`src/rtl/fwd_hazard_unit.sv`:
```
// EX-stage operand forwarding and load-use hazard control for a 5-stage MIPS
// pipeline. Forwarding is purely combinational with priority MEM > WB >
// history > regfile. The history entry remembers the previous cycle's WB
// write so that an operand read from the regfile in the same cycle the value
// was being written still sees the new data. Load-use hazards stall ID and
// bubble EX for LOAD_LAT cycles (legal range 1..3); an interrupt cancels any
// stall in progress.
module fwd_hazard_unit #(
  parameter int DATA_W      = 32,
  parameter int ADDR_W      = 5,
  parameter int LOAD_LAT    = 1,
  parameter int ZERO_REG_EN = 1
) (
  input  logic              clk,
  input  logic              reset,
  input  logic              intterupt,
  input  logic [ADDR_W-1:0] rsaddrID,
  input  logic [ADDR_W-1:0] rtaddrID,
  input  logic [ADDR_W-1:0] rsaddrEX,
  input  logic [ADDR_W-1:0] rtaddrEX,
  input  logic [DATA_W-1:0] readdata1EX,
  input  logic [DATA_W-1:0] readdata2EX,
  input  logic [ADDR_W-1:0] regwriteaddrEX,
  input  logic              MemReadEX,
  input  logic [ADDR_W-1:0] regwriteaddrMEM,
  input  logic              RegWriteMEM,
  input  logic              MemReadMEM,
  input  logic [DATA_W-1:0] ALUoutMEM,
  input  logic [ADDR_W-1:0] regwriteaddrWB,
  input  logic              RegWriteWB,
  input  logic [DATA_W-1:0] regwritedataWB,
  output logic [DATA_W-1:0] forwardout1EX,
  output logic [DATA_W-1:0] forwardout2EX,
  output logic [1:0]        Forward1,
  output logic [1:0]        Forward2,
  output logic              stallID,
  output logic              bubbleEX
);

  typedef enum logic {
    IDLE  = 1'b0,
    STALL = 1'b1
  } state_t;

  // Forward select encodings
  localparam logic [1:0] SEL_RF   = 2'b00;
  localparam logic [1:0] SEL_MEM  = 2'b01;
  localparam logic [1:0] SEL_WB   = 2'b10;
  localparam logic [1:0] SEL_HIST = 2'b11;

  // Counter load value when entering STALL: the IDLE cycle that detects the
  // hazard already provides the first stall cycle.
  localparam logic [1:0] LAT_M1 = 2'(LOAD_LAT - 1);

  // ---------------------------------------------------------------------------
  // State
  // ---------------------------------------------------------------------------
  state_t              state_q, state_d;
  logic [1:0]          cnt_q, cnt_d;
  logic                hist_valid_q;
  logic [ADDR_W-1:0]   hist_addr_q;
  logic [DATA_W-1:0]   hist_data_q;

  // ---------------------------------------------------------------------------
  // Forwarding: one identical mux per EX source operand (0 = rs, 1 = rt)
  // ---------------------------------------------------------------------------
  logic [1:0][ADDR_W-1:0] src_addr;
  logic [1:0][DATA_W-1:0] src_rdata;
  logic [1:0][1:0]        fwd_sel;
  logic [1:0][DATA_W-1:0] fwd_val;

  assign src_addr[0]  = rsaddrEX;
  assign src_addr[1]  = rtaddrEX;
  assign src_rdata[0] = readdata1EX;
  assign src_rdata[1] = readdata2EX;

  genvar gi;
  generate
    for (gi = 0; gi < 2; gi++) begin : g_fwd
      logic src_ok;
      logic mem_hit;
      logic wb_hit;
      logic hist_hit;

      // Register 0 never matches anything when it is hard-wired.
      assign src_ok   = (ZERO_REG_EN == 0) || (src_addr[gi] != '0);
      // A load in MEM has no data yet, so ALUoutMEM is not a valid source.
      assign mem_hit  = src_ok && RegWriteMEM && !MemReadMEM &&
                        (regwriteaddrMEM == src_addr[gi]);
      assign wb_hit   = src_ok && RegWriteWB &&
                        (regwriteaddrWB == src_addr[gi]);
      assign hist_hit = src_ok && hist_valid_q &&
                        (hist_addr_q == src_addr[gi]);

      // Priority select: youngest producer first.
      always_comb begin
        fwd_sel[gi] = SEL_RF;
        fwd_val[gi] = src_rdata[gi];
        if (mem_hit) begin
          fwd_sel[gi] = SEL_MEM;
          fwd_val[gi] = ALUoutMEM;
        end else if (wb_hit) begin
          fwd_sel[gi] = SEL_WB;
          fwd_val[gi] = regwritedataWB;
        end else if (hist_hit) begin
          fwd_sel[gi] = SEL_HIST;
          fwd_val[gi] = hist_data_q;
        end
      end
    end
  endgenerate

  assign Forward1      = fwd_sel[0];
  assign Forward2      = fwd_sel[1];
  assign forwardout1EX = fwd_val[0];
  assign forwardout2EX = fwd_val[1];

  // ---------------------------------------------------------------------------
  // Load-use hazard detection
  // ---------------------------------------------------------------------------
  logic ex_dst_ok;
  logic hz;

  assign ex_dst_ok = (ZERO_REG_EN == 0) || (regwriteaddrEX != '0);
  assign hz        = MemReadEX && ex_dst_ok &&
                     ((regwriteaddrEX == rsaddrID) || (regwriteaddrEX == rtaddrID));

  // ---------------------------------------------------------------------------
  // Stall FSM
  // ---------------------------------------------------------------------------
  logic stall_raw;

  // Next-state and stall request; interrupt overrides everything.
  always_comb begin
    state_d   = state_q;
    cnt_d     = cnt_q;
    stall_raw = 1'b0;
    if (intterupt) begin
      state_d = IDLE;
      cnt_d   = 2'd0;
    end else begin
      case (state_q)
        IDLE: begin
          stall_raw = hz;
          if (hz && (LOAD_LAT > 1)) begin
            state_d = STALL;
            cnt_d   = LAT_M1;
          end
        end
        STALL: begin
          // hz is deliberately ignored: the same load must not retrigger.
          stall_raw = 1'b1;
          cnt_d     = cnt_q - 2'd1;
          if (cnt_q <= 2'd1) begin
            state_d = IDLE;
          end
        end
        default: begin
          state_d = IDLE;
          cnt_d   = 2'd0;
        end
      endcase
    end
  end

  // Stall controls are held low while reset is asserted.
  assign stallID  = stall_raw && !reset;
  assign bubbleEX = stall_raw && !reset;

  // FSM state register.
  always_ff @(posedge clk) begin
    if (reset) begin
      state_q <= IDLE;
      cnt_q   <= 2'd0;
    end else begin
      state_q <= state_d;
      cnt_q   <= cnt_d;
    end
  end

  // History entry: captures every WB write; an interrupt invalidates it.
  always_ff @(posedge clk) begin
    if (reset) begin
      hist_valid_q <= 1'b0;
      hist_addr_q  <= '0;
      hist_data_q  <= '0;
    end else begin
      hist_valid_q <= RegWriteWB && !intterupt;
      hist_addr_q  <= regwriteaddrWB;
      hist_data_q  <= regwritedataWB;
    end
  end

endmodule

```
`config.mk`:
```
export PLATFORM = ihp-sg13g2
export DESIGN_NAME = fwd_hazard_unit
export DESIGN_NICKNAME = d
export VERILOG_FILES = /design/src/rtl/fwd_hazard_unit.sv
export SDC_FILE = /design/constraint.sdc
export NUM_CORES = 1
export LEC_CHECK = 0
export ABC_AREA = 1
export BUFFER_PORTS_ARGS = -buffer_cell sg13g2_buf_2
export CAP_MARGIN = 20
export CORE_MARGIN = 20
export CORE_UTILIZATION = 48
export CTS_CLUSTER_SIZE = 5
export DETAILED_ROUTE_END_ITERATION = 10
export MAX_ROUTING_LAYER = Metal4
export PLACE_DENSITY = 0.77
export SLEW_MARGIN = 15
export SYNTH_ARGS = -nofsm -noshare
export SYNTH_HDL_FRONTEND = slang
export SYNTH_SLANG_ARGS = --single-unit
```
`constraint.sdc`:
```
create_clock -name clk -period 1.1 [get_ports clk]
set_input_delay 0.11 -clock clk [delete_from_list [all_inputs] [get_ports clk]]
set_output_delay 0.11 -clock clk [all_outputs]
set_load 0.02 [all_outputs]
```
; Yosys cells after proc, flatten, opt, wreduce, memory -nomap -nowiden
; Cells that the tools add are included.
; Widths: inputs -> output; s select.
[totals]
ff_bits = 41
romBits = 0
in_bits = 170
n_memories = 0
wordCells = 58
output_inout_bits = 70
latch_bits = 0
ramBits = 0
[classes]
mul = 0
bitwise_logic = 1
n_mux = 15
addsub = 1
reduce_logical = 27
n_eq_ne = 8
div = 0
n_shift = 0
n_lt_le_gt_ge = 1
[op_table]
columns = cell, n
row1 = $mux 32, 6
row2 = $eq 5x5->1, 8
row3 = $logic_and 1x1->1, 18
row4 = $reduce_bool 5->1, 3
row5 = $mux 2, 6
row6 = $logic_not 1->1, 3
row7 = $reduce_or 3->1, 1
row8 = $le 2x1->1 const B, 1
row9 = $mux 1, 2
row10 = $pmux 1 s2, 1
row11 = $reduce_or 2->1, 1
row12 = $sub 2x1->2 const B, 1
row13 = $logic_or 1x1->1, 1
row14 = $not 1->1, 1

; Longest topological paths before layout
; Gate-level depths: netlist of run 1.
[logic_depth]
depth_word = 6
depth_mapped = 12
mapped_depth_nobuf = 9

; Least setup slack after synthesis of run 1
; No wires, ideal clock.
[synth_path]
kind = register to output
startpoint = register hist_addr_q[4]
endpoint = output forwardout2EX[13]
t_required_ns = 0.990
n_path_buf = 1
arrival_ns = 0.954
slack_ns = 0.036
path_stages_with_launch = 11
path_cell_list = dfrbpq_1 inv_1 nand2_1 nand2_1 nor2_2 nand2_2 nor2_2 buf_8 nand3_1 nand3_1 nand2_1
[synth_via]
elab_chain_len = 5
[synth_rtl]
columns = item, line_no
row1 = start: declaration, 61  ; logic [ADDR_W-1:0] hist_addr_q;
row2 = start signal: assignment, 189  ; hist_addr_q <= regwriteaddrWB;
row3 = $eq 5x5->1, 93  ; (hist_addr_q == src_addr[gi]);
row4 = $logic_and 1x1->1, 92  ; assign hist_hit = src_ok && hist_valid_q &&
row5 = $mux 32, 105  ; end else if (hist_hit) begin
row6 = $mux 32, 102  ; end else if (wb_hit) begin
row7 = $mux 32, 99  ; if (mem_hit) begin
row8 = end: declaration, 33  ; output logic [DATA_W-1:0] forwardout2EX,
; Every way passes these cells.

; Final worst setup path of run 1
[layout_path]
startpoint = register hist_addr_q[3]
endpoint = output forwardout2EX[1]
; Same word-level chain as after synthesis.

==> results of run 1 <==
layout make-up:
cell class              instances  area [sq um]
inverters                     119           682
tie cells                      41           298
clock buffers                   9           212
fillers                      1044          5860
repair buffers                396          4380
flip-flops and latches         41          2020
multi-input cells             636          5520
clock inverters                 7          38.1
metal layers:
| metal | vias up | global-route usage | routed length, microns |
|---|---|---|---|
| Metal5 | - | - | 0 |
| Metal3 | 124 | 0.174 | 11800 |
| Metal4 | 0 | 0.000960 | 731 |
| Metal2 | 2791 | 0.302 | 15200 |
| Metal1 | 3413 | - | - |
critical path, cell delays in order (launching register included):
cell and delay (ps):
sg13g2_dfrbpq_2 190, sg13g2_xnor2_1 150, sg13g2_buf_1 120, sg13g2_nand2_2 50, sg13g2_nor2_2 60, sg13g2_nand2_2 80, sg13g2_buf_4 110, sg13g2_buf_2 80
sg13g2_nand3_1 40, sg13g2_nand3_1 120, sg13g2_nand2_2 70, sg13g2_buf_8 80
registers in the layout, indices dropped and copies added (netlist names):
name,count
hist_addr_q,5
cnt_q,2
hist_valid_q,1
hist_data_q,32
state_q,1
placed cells by master, fill, tap and decap left out, drive strengths merged:
cell | netlist | routed
xnor2 | 25 | 25
nand4 | 3 | 3
nand3 | 201 | 201
nand2 | 182 | 182
nor2b | 70 | 70
inv | 119 | 126
buf | 57 | 405
xor2 | 5 | 5
a21oi | 10 | 10
a21o | 2 | 2
dfrbpq | 41 | 41
or2 | 1 | 1
nor2 | 127 | 127
nand2b | 5 | 5
nor3 | 3 | 3
o21ai | 2 | 2
tiehi | 1 | 41
repair_timing:
action / 4_1_cts / 5_1_grt
hold buffers: 0 / 0
pin swaps: 66 / 38
setup endpoints to repair: 68 / 68
gates resized for setup: 42 / 17
setup buffers: 5 / 3
endpoints found under the hold margin: 0 / 0
report_power, final:
part           internal, mW  total (mW)  switching [mW]
sequential             2.09        2.10          0.0166
combinational         0.536        1.13           0.594
clock                 0.620        1.04           0.418
total                  3.24        4.27            1.03
path summary, 6_finish.rpt:
check	to	slack (ps)	depth (start not counted)
setup reg to reg	cnt_q[1]	570	4
hold reg to reg	state_q	290	2
setup / recovery	forwardout2EX[1]	-330	11
hold / removal	hist_addr_q[3]	90	2
per-stage QoR:
step                setup WS [ps]  utilization
finish                       -333        0.692
global route                 -463        0.692
CTS                          -318        0.681
detailed placement           -250        0.648
global placement             -242        0.648
floorplan                    36.0            -
cells by family after synthesis:
| kind of cell | share of synthesized area |
|---|---|
| AO/OA/AOI/OAI | 0.0142 |
| XOR/XNOR | 0.0462 |
| buffers and inverters | 0.206 |
| flip-flops | 0.213 |
| other | 0.000770 |
| AND/OR/NAND/NOR | 0.519 |
==> results.txt, run 1 <==
Run status - finished, violations left
Violations in the final reports - setup timing
Primary flip-flop cell chosen by synthesis mapping - sg13g2_dfrbpq_1
Starting utilization of the core area - 0.496
RSZ-0062 raised after global routing - true
Average routed wire per standard cell - 22.2 microns
First-pass GRT wire length - 43.6 mm
Crit path launch type - flop
Die footprint - 0.0324 sq mm
Total Negative Setup Slacks - -18720 ps
Total number of tap cells - 0
Fraction of final layout cells with drive strength greater than 1 - 0.308
Diodes inserted - 0
Synth top area share - 0.213
Sequential cell area fraction in the yosys report - 0.213
Pin count of the biggest net entering global routing - 9
Count of final setup violators - 68
Worst Path Arrival - 1320 ps
Worst-case clock skew - 0.0873 ps
Clock slew at the register clock pins of the worst setup and hold paths - 30 ps
I/O pin total - 240
Area after DPL - 0.0123 sq mm
Violation count after the first detailed-routing iteration - 357
Antenna violations before repair - 0
Routed via count - 6328
Total wire length after detailed routing - 27.8 mm
Count of endpoints failing hold in the final timing report - 0
Slew headroom - 0.925
Cell variety after synth - 27
Yosys warning count - 1
Per-instance average area after synthesis - 11.0 sq um
Final non-filler cell total - 1249
Antenna-violating nets left - 0
TritonRoute pass-1 iters - 4
Period utilization - 1.30
Clock Tree Buf Depth - 2
CP Capture Type - output port
Worst hold start - reset
Die boundary width - 180 microns
Total overflow reported by the global router - 0
Worst supply voltage drop on vdd - 9.19 mV
Post-synthesis cell area - 0.00942 sq mm
LEAKAGE - 457 nW
Total clock buffers created by CTS - 9
Level count of the clock H-tree - 3
Port Buffers - 239
Commonest cells post-synth - sg13g2_nand3_1 (201), sg13g2_nand2_1 (171), sg13g2_nor2_1 (119), sg13g2_inv_1 (111), sg13g2_nor2b_1 (67)
Cell area after layout - 0.0132 sq mm
Type of the worst setup path - reg -> out
DRC errors left - 0
Highest clock rate - 698 MHz
Floorplan core area - 0.0190 sq mm
Required time of the critical path - 990 ps
Number of placement rows - 36
Most frequent cell after synthesis - sg13g2_nand3_1
Crit. Startpoint - hist_addr_q[3]
Vias in the first global route - 6529
Max-slew violations - 0
Cell type with the highest aggregate area in the netlist - sg13g2_dfrbpq_1
Final critical delay including setup and external delays - 1430 ps
Top post-synthesis cells by area - sg13g2_dfrbpq_1 (21%), sg13g2_nand3_1 (19%), sg13g2_nand2_1 (13%), sg13g2_nor2_1 (9.2%), sg13g2_buf_8 (6.8%)
Measured slew at the worst slew-check pin - 189 ps
Die extent in y - 180 microns
Post-placement cell count - 1225
Worst Path Max Fanout - 5
Insertion delay to the later sink of the worst-skew pair - 170 ps
Number of sinks driven by the clock tree - 41
CTS tree - done
Final Total Pwr - 4.27 mW
Max-cap check violation count - 0
Source of the worst register-to-register timing path - cnt_q[0]
Area delta synth->final - 39.5%
Pins over their fanout limit - 0
Hold slack - 90.4 ps
Class of the worst hold path - in -> reg
Minimum setup slack in the final design - -333 ps
Placed wire-length estimate - 23.5 mm
Yosys reg bits - 41
GRT Total Usage - 0.160
Nets - 1414
Clk Tree Root Cell - sg13g2_buf_8
Mapped Cells - 854
Areal power density over the cells - 325 mW/mm^2
Final Wtd Congestion - 0.781
Post-DR vias/cell - 5.07
Power figures use the tool's default switching activity.
==> run 2: changes to the inputs <==
CELL_PAD_IN_SITES_DETAIL_PLACEMENT = 1   (was default)
CELL_PAD_IN_SITES_GLOBAL_PLACEMENT = 1   (was default)
CORE_UTILIZATION = 37   (was 48)
PLACE_DENSITY = default   (was 0.77)
PLACE_DENSITY_LB_ADDON = 0.1   (was default)
==> run 2 against run 1 <==
Net effect:
- the flow still finishes with violations (setup timing)
- die area up 23%
- non-clock buffer count down 1
- final area up 3.1%
- total power up 1.8%
- global-route usage down 2.0 points
- largest power group unchanged
- first-iteration DRC count down 43%
- critical endpoint is now forwardout2EX[18]
- clock power up 4%
- clock skew about the same
- via count down 3.0%
- combinational power up 4%
==> results.txt, run 2 (synthesis gave the netlist of run 1 again) <==
Max FFs per register - 32 (unchanged)
Count of final setup violators - 68 (unchanged)
Family with the most delay on the worst path - simple AND/OR/NAND/NOR gates
Worst Path Max Fanout - 7 (+2)
Violation count after the first detailed-routing iteration - 203 (-43%)
First-pass GRT wire length - 46.1 mm (+5.6%)
CP Capture Type - output port
Required time of the critical path - 990 ps (about the same)
Relative contribution of combinational cells to total power - 0.269 (+0.005)
Final Total Pwr - 4.35 mW (+1.8%)
Bufs and invs on worst path - 4 (unchanged)
Final non-filler cell total - 1248 (-0.080%)
Total area of multi-input combinational cells - 0.00552 sq mm (about the same)
Max-cap check violation count - 0 (unchanged)
Run status - finished, violations left
Die extent in y - 200 microns (+11%)
Clk network pwr share - 0.248 (+0.005)
Count of endpoints failing hold in the final timing report - 0 (unchanged)
Area delta synth->final - 43.9%
Die boundary width - 200 microns (+11%)
Highest clock rate - 685 MHz (-1.9%)
Total clock buffers created by CTS - 9 (unchanged)
Class of the worst hold path - in -> reg
Starting utilization of the core area - 0.382 (-0.114)
Floorplan core area - 0.0247 sq mm (+30%)
Cell area after layout - 0.0136 sq mm (+3.1%)
RSZ-0062 raised after global routing - true
Sequential power share - 0.483 (-0.010)
Die footprint - 0.0398 sq mm (+23%)
Hold buffer count at cts - 0 (unchanged)
CTS tree - done
Leading cell types in the layout, fill and taps excluded - sg13g2_buf_2 (246), sg13g2_nand3_1 (201), sg13g2_nand2_1 (162), sg13g2_inv_1 (118), sg13g2_nor2_1 (115)
Total of fill cells in the finished design - 2017 (+93%)
Core Util, Final - 0.549 (-0.143)
Area taken by flip-flops and latches - 0.00202 sq mm (unchanged)
Diodes inserted - 0 (unchanged)
Slowest stage cell on the critical path - sg13g2_dfrbpq_2
Level count of the clock H-tree - 3 (unchanged)
Worst-case clock skew - 0.137 ps (+0.0494 ps)
Areal power density over the cells - 321 mW/mm^2 (-1.2%)
GRT Total Usage - 0.141 (-0.0196)
Total wire length after detailed routing - 30.9 mm (+11%)
Violations in the final reports - setup timing
Internal power consumption - 3.27 mW (+0.80%)
Vias in the first global route - 6767 (+3.6%)
Port Buffers - 239 (unchanged)
Worst Path Arrival - 1350 ps (+30 ps)
Average routed wire per standard cell - 24.8 microns (+11%)
Final Wtd Congestion - 0.784 (+0.40%)
Pin count of the biggest net entering global routing - 9 (unchanged)
Largest registers - hist_data_q x32, hist_addr_q x5, cnt_q x2
Number of placement rows - 41 (+14%)
Post-DR vias/cell - 4.92 (-3.0%)
CP cell instances - xnor2_1 -> buf_1 -> nand2_2 -> nor2_2 -> nand2_2 -> buf_8 -> buf_4 -> nand3_1 -> nand3_1 -> nand2_1 -> buf_2
Type of the worst setup path - reg -> out
Clk Tree Root Cell - sg13g2_buf_8
Max-slew violations - 0 (unchanged)
Sw power - 1.08 mW (+5.1%)
Minimum setup slack in the final design - -361 ps (-28.0 ps)
Period utilization - 1.33 (+0.0255)
Nets - 1413 (-0.071%)
Antenna violations before repair - 0 (unchanged)
Insertion delay to the later sink of the worst-skew pair - 170 ps (about the same)
TritonRoute pass-1 iters - 4 (unchanged)
DRC errors left - 0 (unchanged)
Final critical delay including setup and external delays - 1460 ps (+28.0 ps)
Measured slew at the worst slew-check pin - 176 ps (-12.9 ps)
Total number of tap cells - 0 (unchanged)
Most flop-heavy register - hist_data_q
Max incr delay on CP - 190 ps (about the same)
Placed wire-length estimate - 26.6 mm (+13%)
Routed via count - 6136 (-3.0%)
Number of sinks driven by the clock tree - 41 (unchanged)
Clock Tree Buf Depth - 2 (unchanged)
Worst supply voltage drop on vdd - 7.88 mV (-14%)
Most common cell after layout, fill and taps aside - sg13g2_buf_2
Slew headroom - 0.930 (+0.00514)
Crit path launch type - flop
Pins over their fanout limit - 0 (unchanged)
LEAKAGE - 654 nW (+43%)
Flop2flop setup slack - 560 ps (about the same)
Fraction of final layout cells with drive strength greater than 1 - 0.313 (+0.00425)
Clock slew at the register clock pins of the worst setup and hold paths - 30 ps (about the same)
Antenna-violating nets left - 0 (unchanged)
Total overflow reported by the global router - 0 (unchanged)
Post-placement cell count - 1220 (-0.41%)
I/O pin total - 240 (unchanged)
Share of total power consumed by net switching - 0.248 (+0.00778)
Area after DPL - 0.0126 sq mm (+2.5%)
-- run 2: changes by cell type in the layout (fill, tap and decap cells not counted), sizes merged --
cell  change
buf       -1
-- run 2: final timing paths --
check	startpoint	endpoint	cells past startpoint
max reg2reg	cnt_q[0]	cnt_q[1]	4
max	hist_addr_q[3]	forwardout2EX[18]	11
min	reset	hist_addr_q[3]	2
min reg2reg	cnt_q[1]	cnt_q[1]	2
-- run 2: final cells by class --
type                    count  share of cell area
repair buffers            395               0.353
flip-flops and latches     41               0.149
tie cells                  41              0.0219
clock buffers               9              0.0157
inverters                 119              0.0502
clock inverters             7             0.00281
multi-input cells         636               0.407
-- run 2: power groups by stage --
stage | Combinational (mW) | Sequential [mW] | Clock [mW]
floorplan | 0.600 | 2.11 | 0
global placement | 1.10 | 2.12 | 0
detailed placement | 1.12 | 2.12 | 0
CTS | 1.14 | 2.10 | 1.10
global route | 1.28 | 2.11 | 1.17
finish | 1.17 | 2.10 | 1.08
-- run 2: per-layer routing --
layer	GRT usage	wire length, microns
Metal3	0.172	14600
Metal5	-	0
Metal2	0.241	16100
Metal4	0	265
-- run 2: repair_timing --
| item | in CTS | in global routing |
|---|---|---|
| resized for setup | 42 | 25 |
| setup buffers | 5 | 7 |
| endpoints found under the setup margin | 68 | 68 |
| pin swaps | 76 | 31 |
-- run 2: per-stage QoR --
| stage | worst slack, ps | hold slack (ps) | TNS, ps |
|---|---|---|---|
| 3_3_place_gp | -237 | 267 | -12430 |
| 5_1_grt | -489 | 80.9 | -29180 |
| 3_5_place_dp | -264 | 275 | -13760 |
| 2_1_floorplan | 36.0 | 200 | 0 |
| 6_report | -361 | 90.4 | -21190 |
| 4_1_cts | -401 | 80.4 | -22970 |
-- run 2: worst reg2reg max path, stage by stage, from the launching register on --
cell and delay, ps:
sg13g2_dfrbpq_1 190, sg13g2_inv_1 40, sg13g2_nand2_1 50, sg13g2_nor2_1 40
sg13g2_nor3_1 90
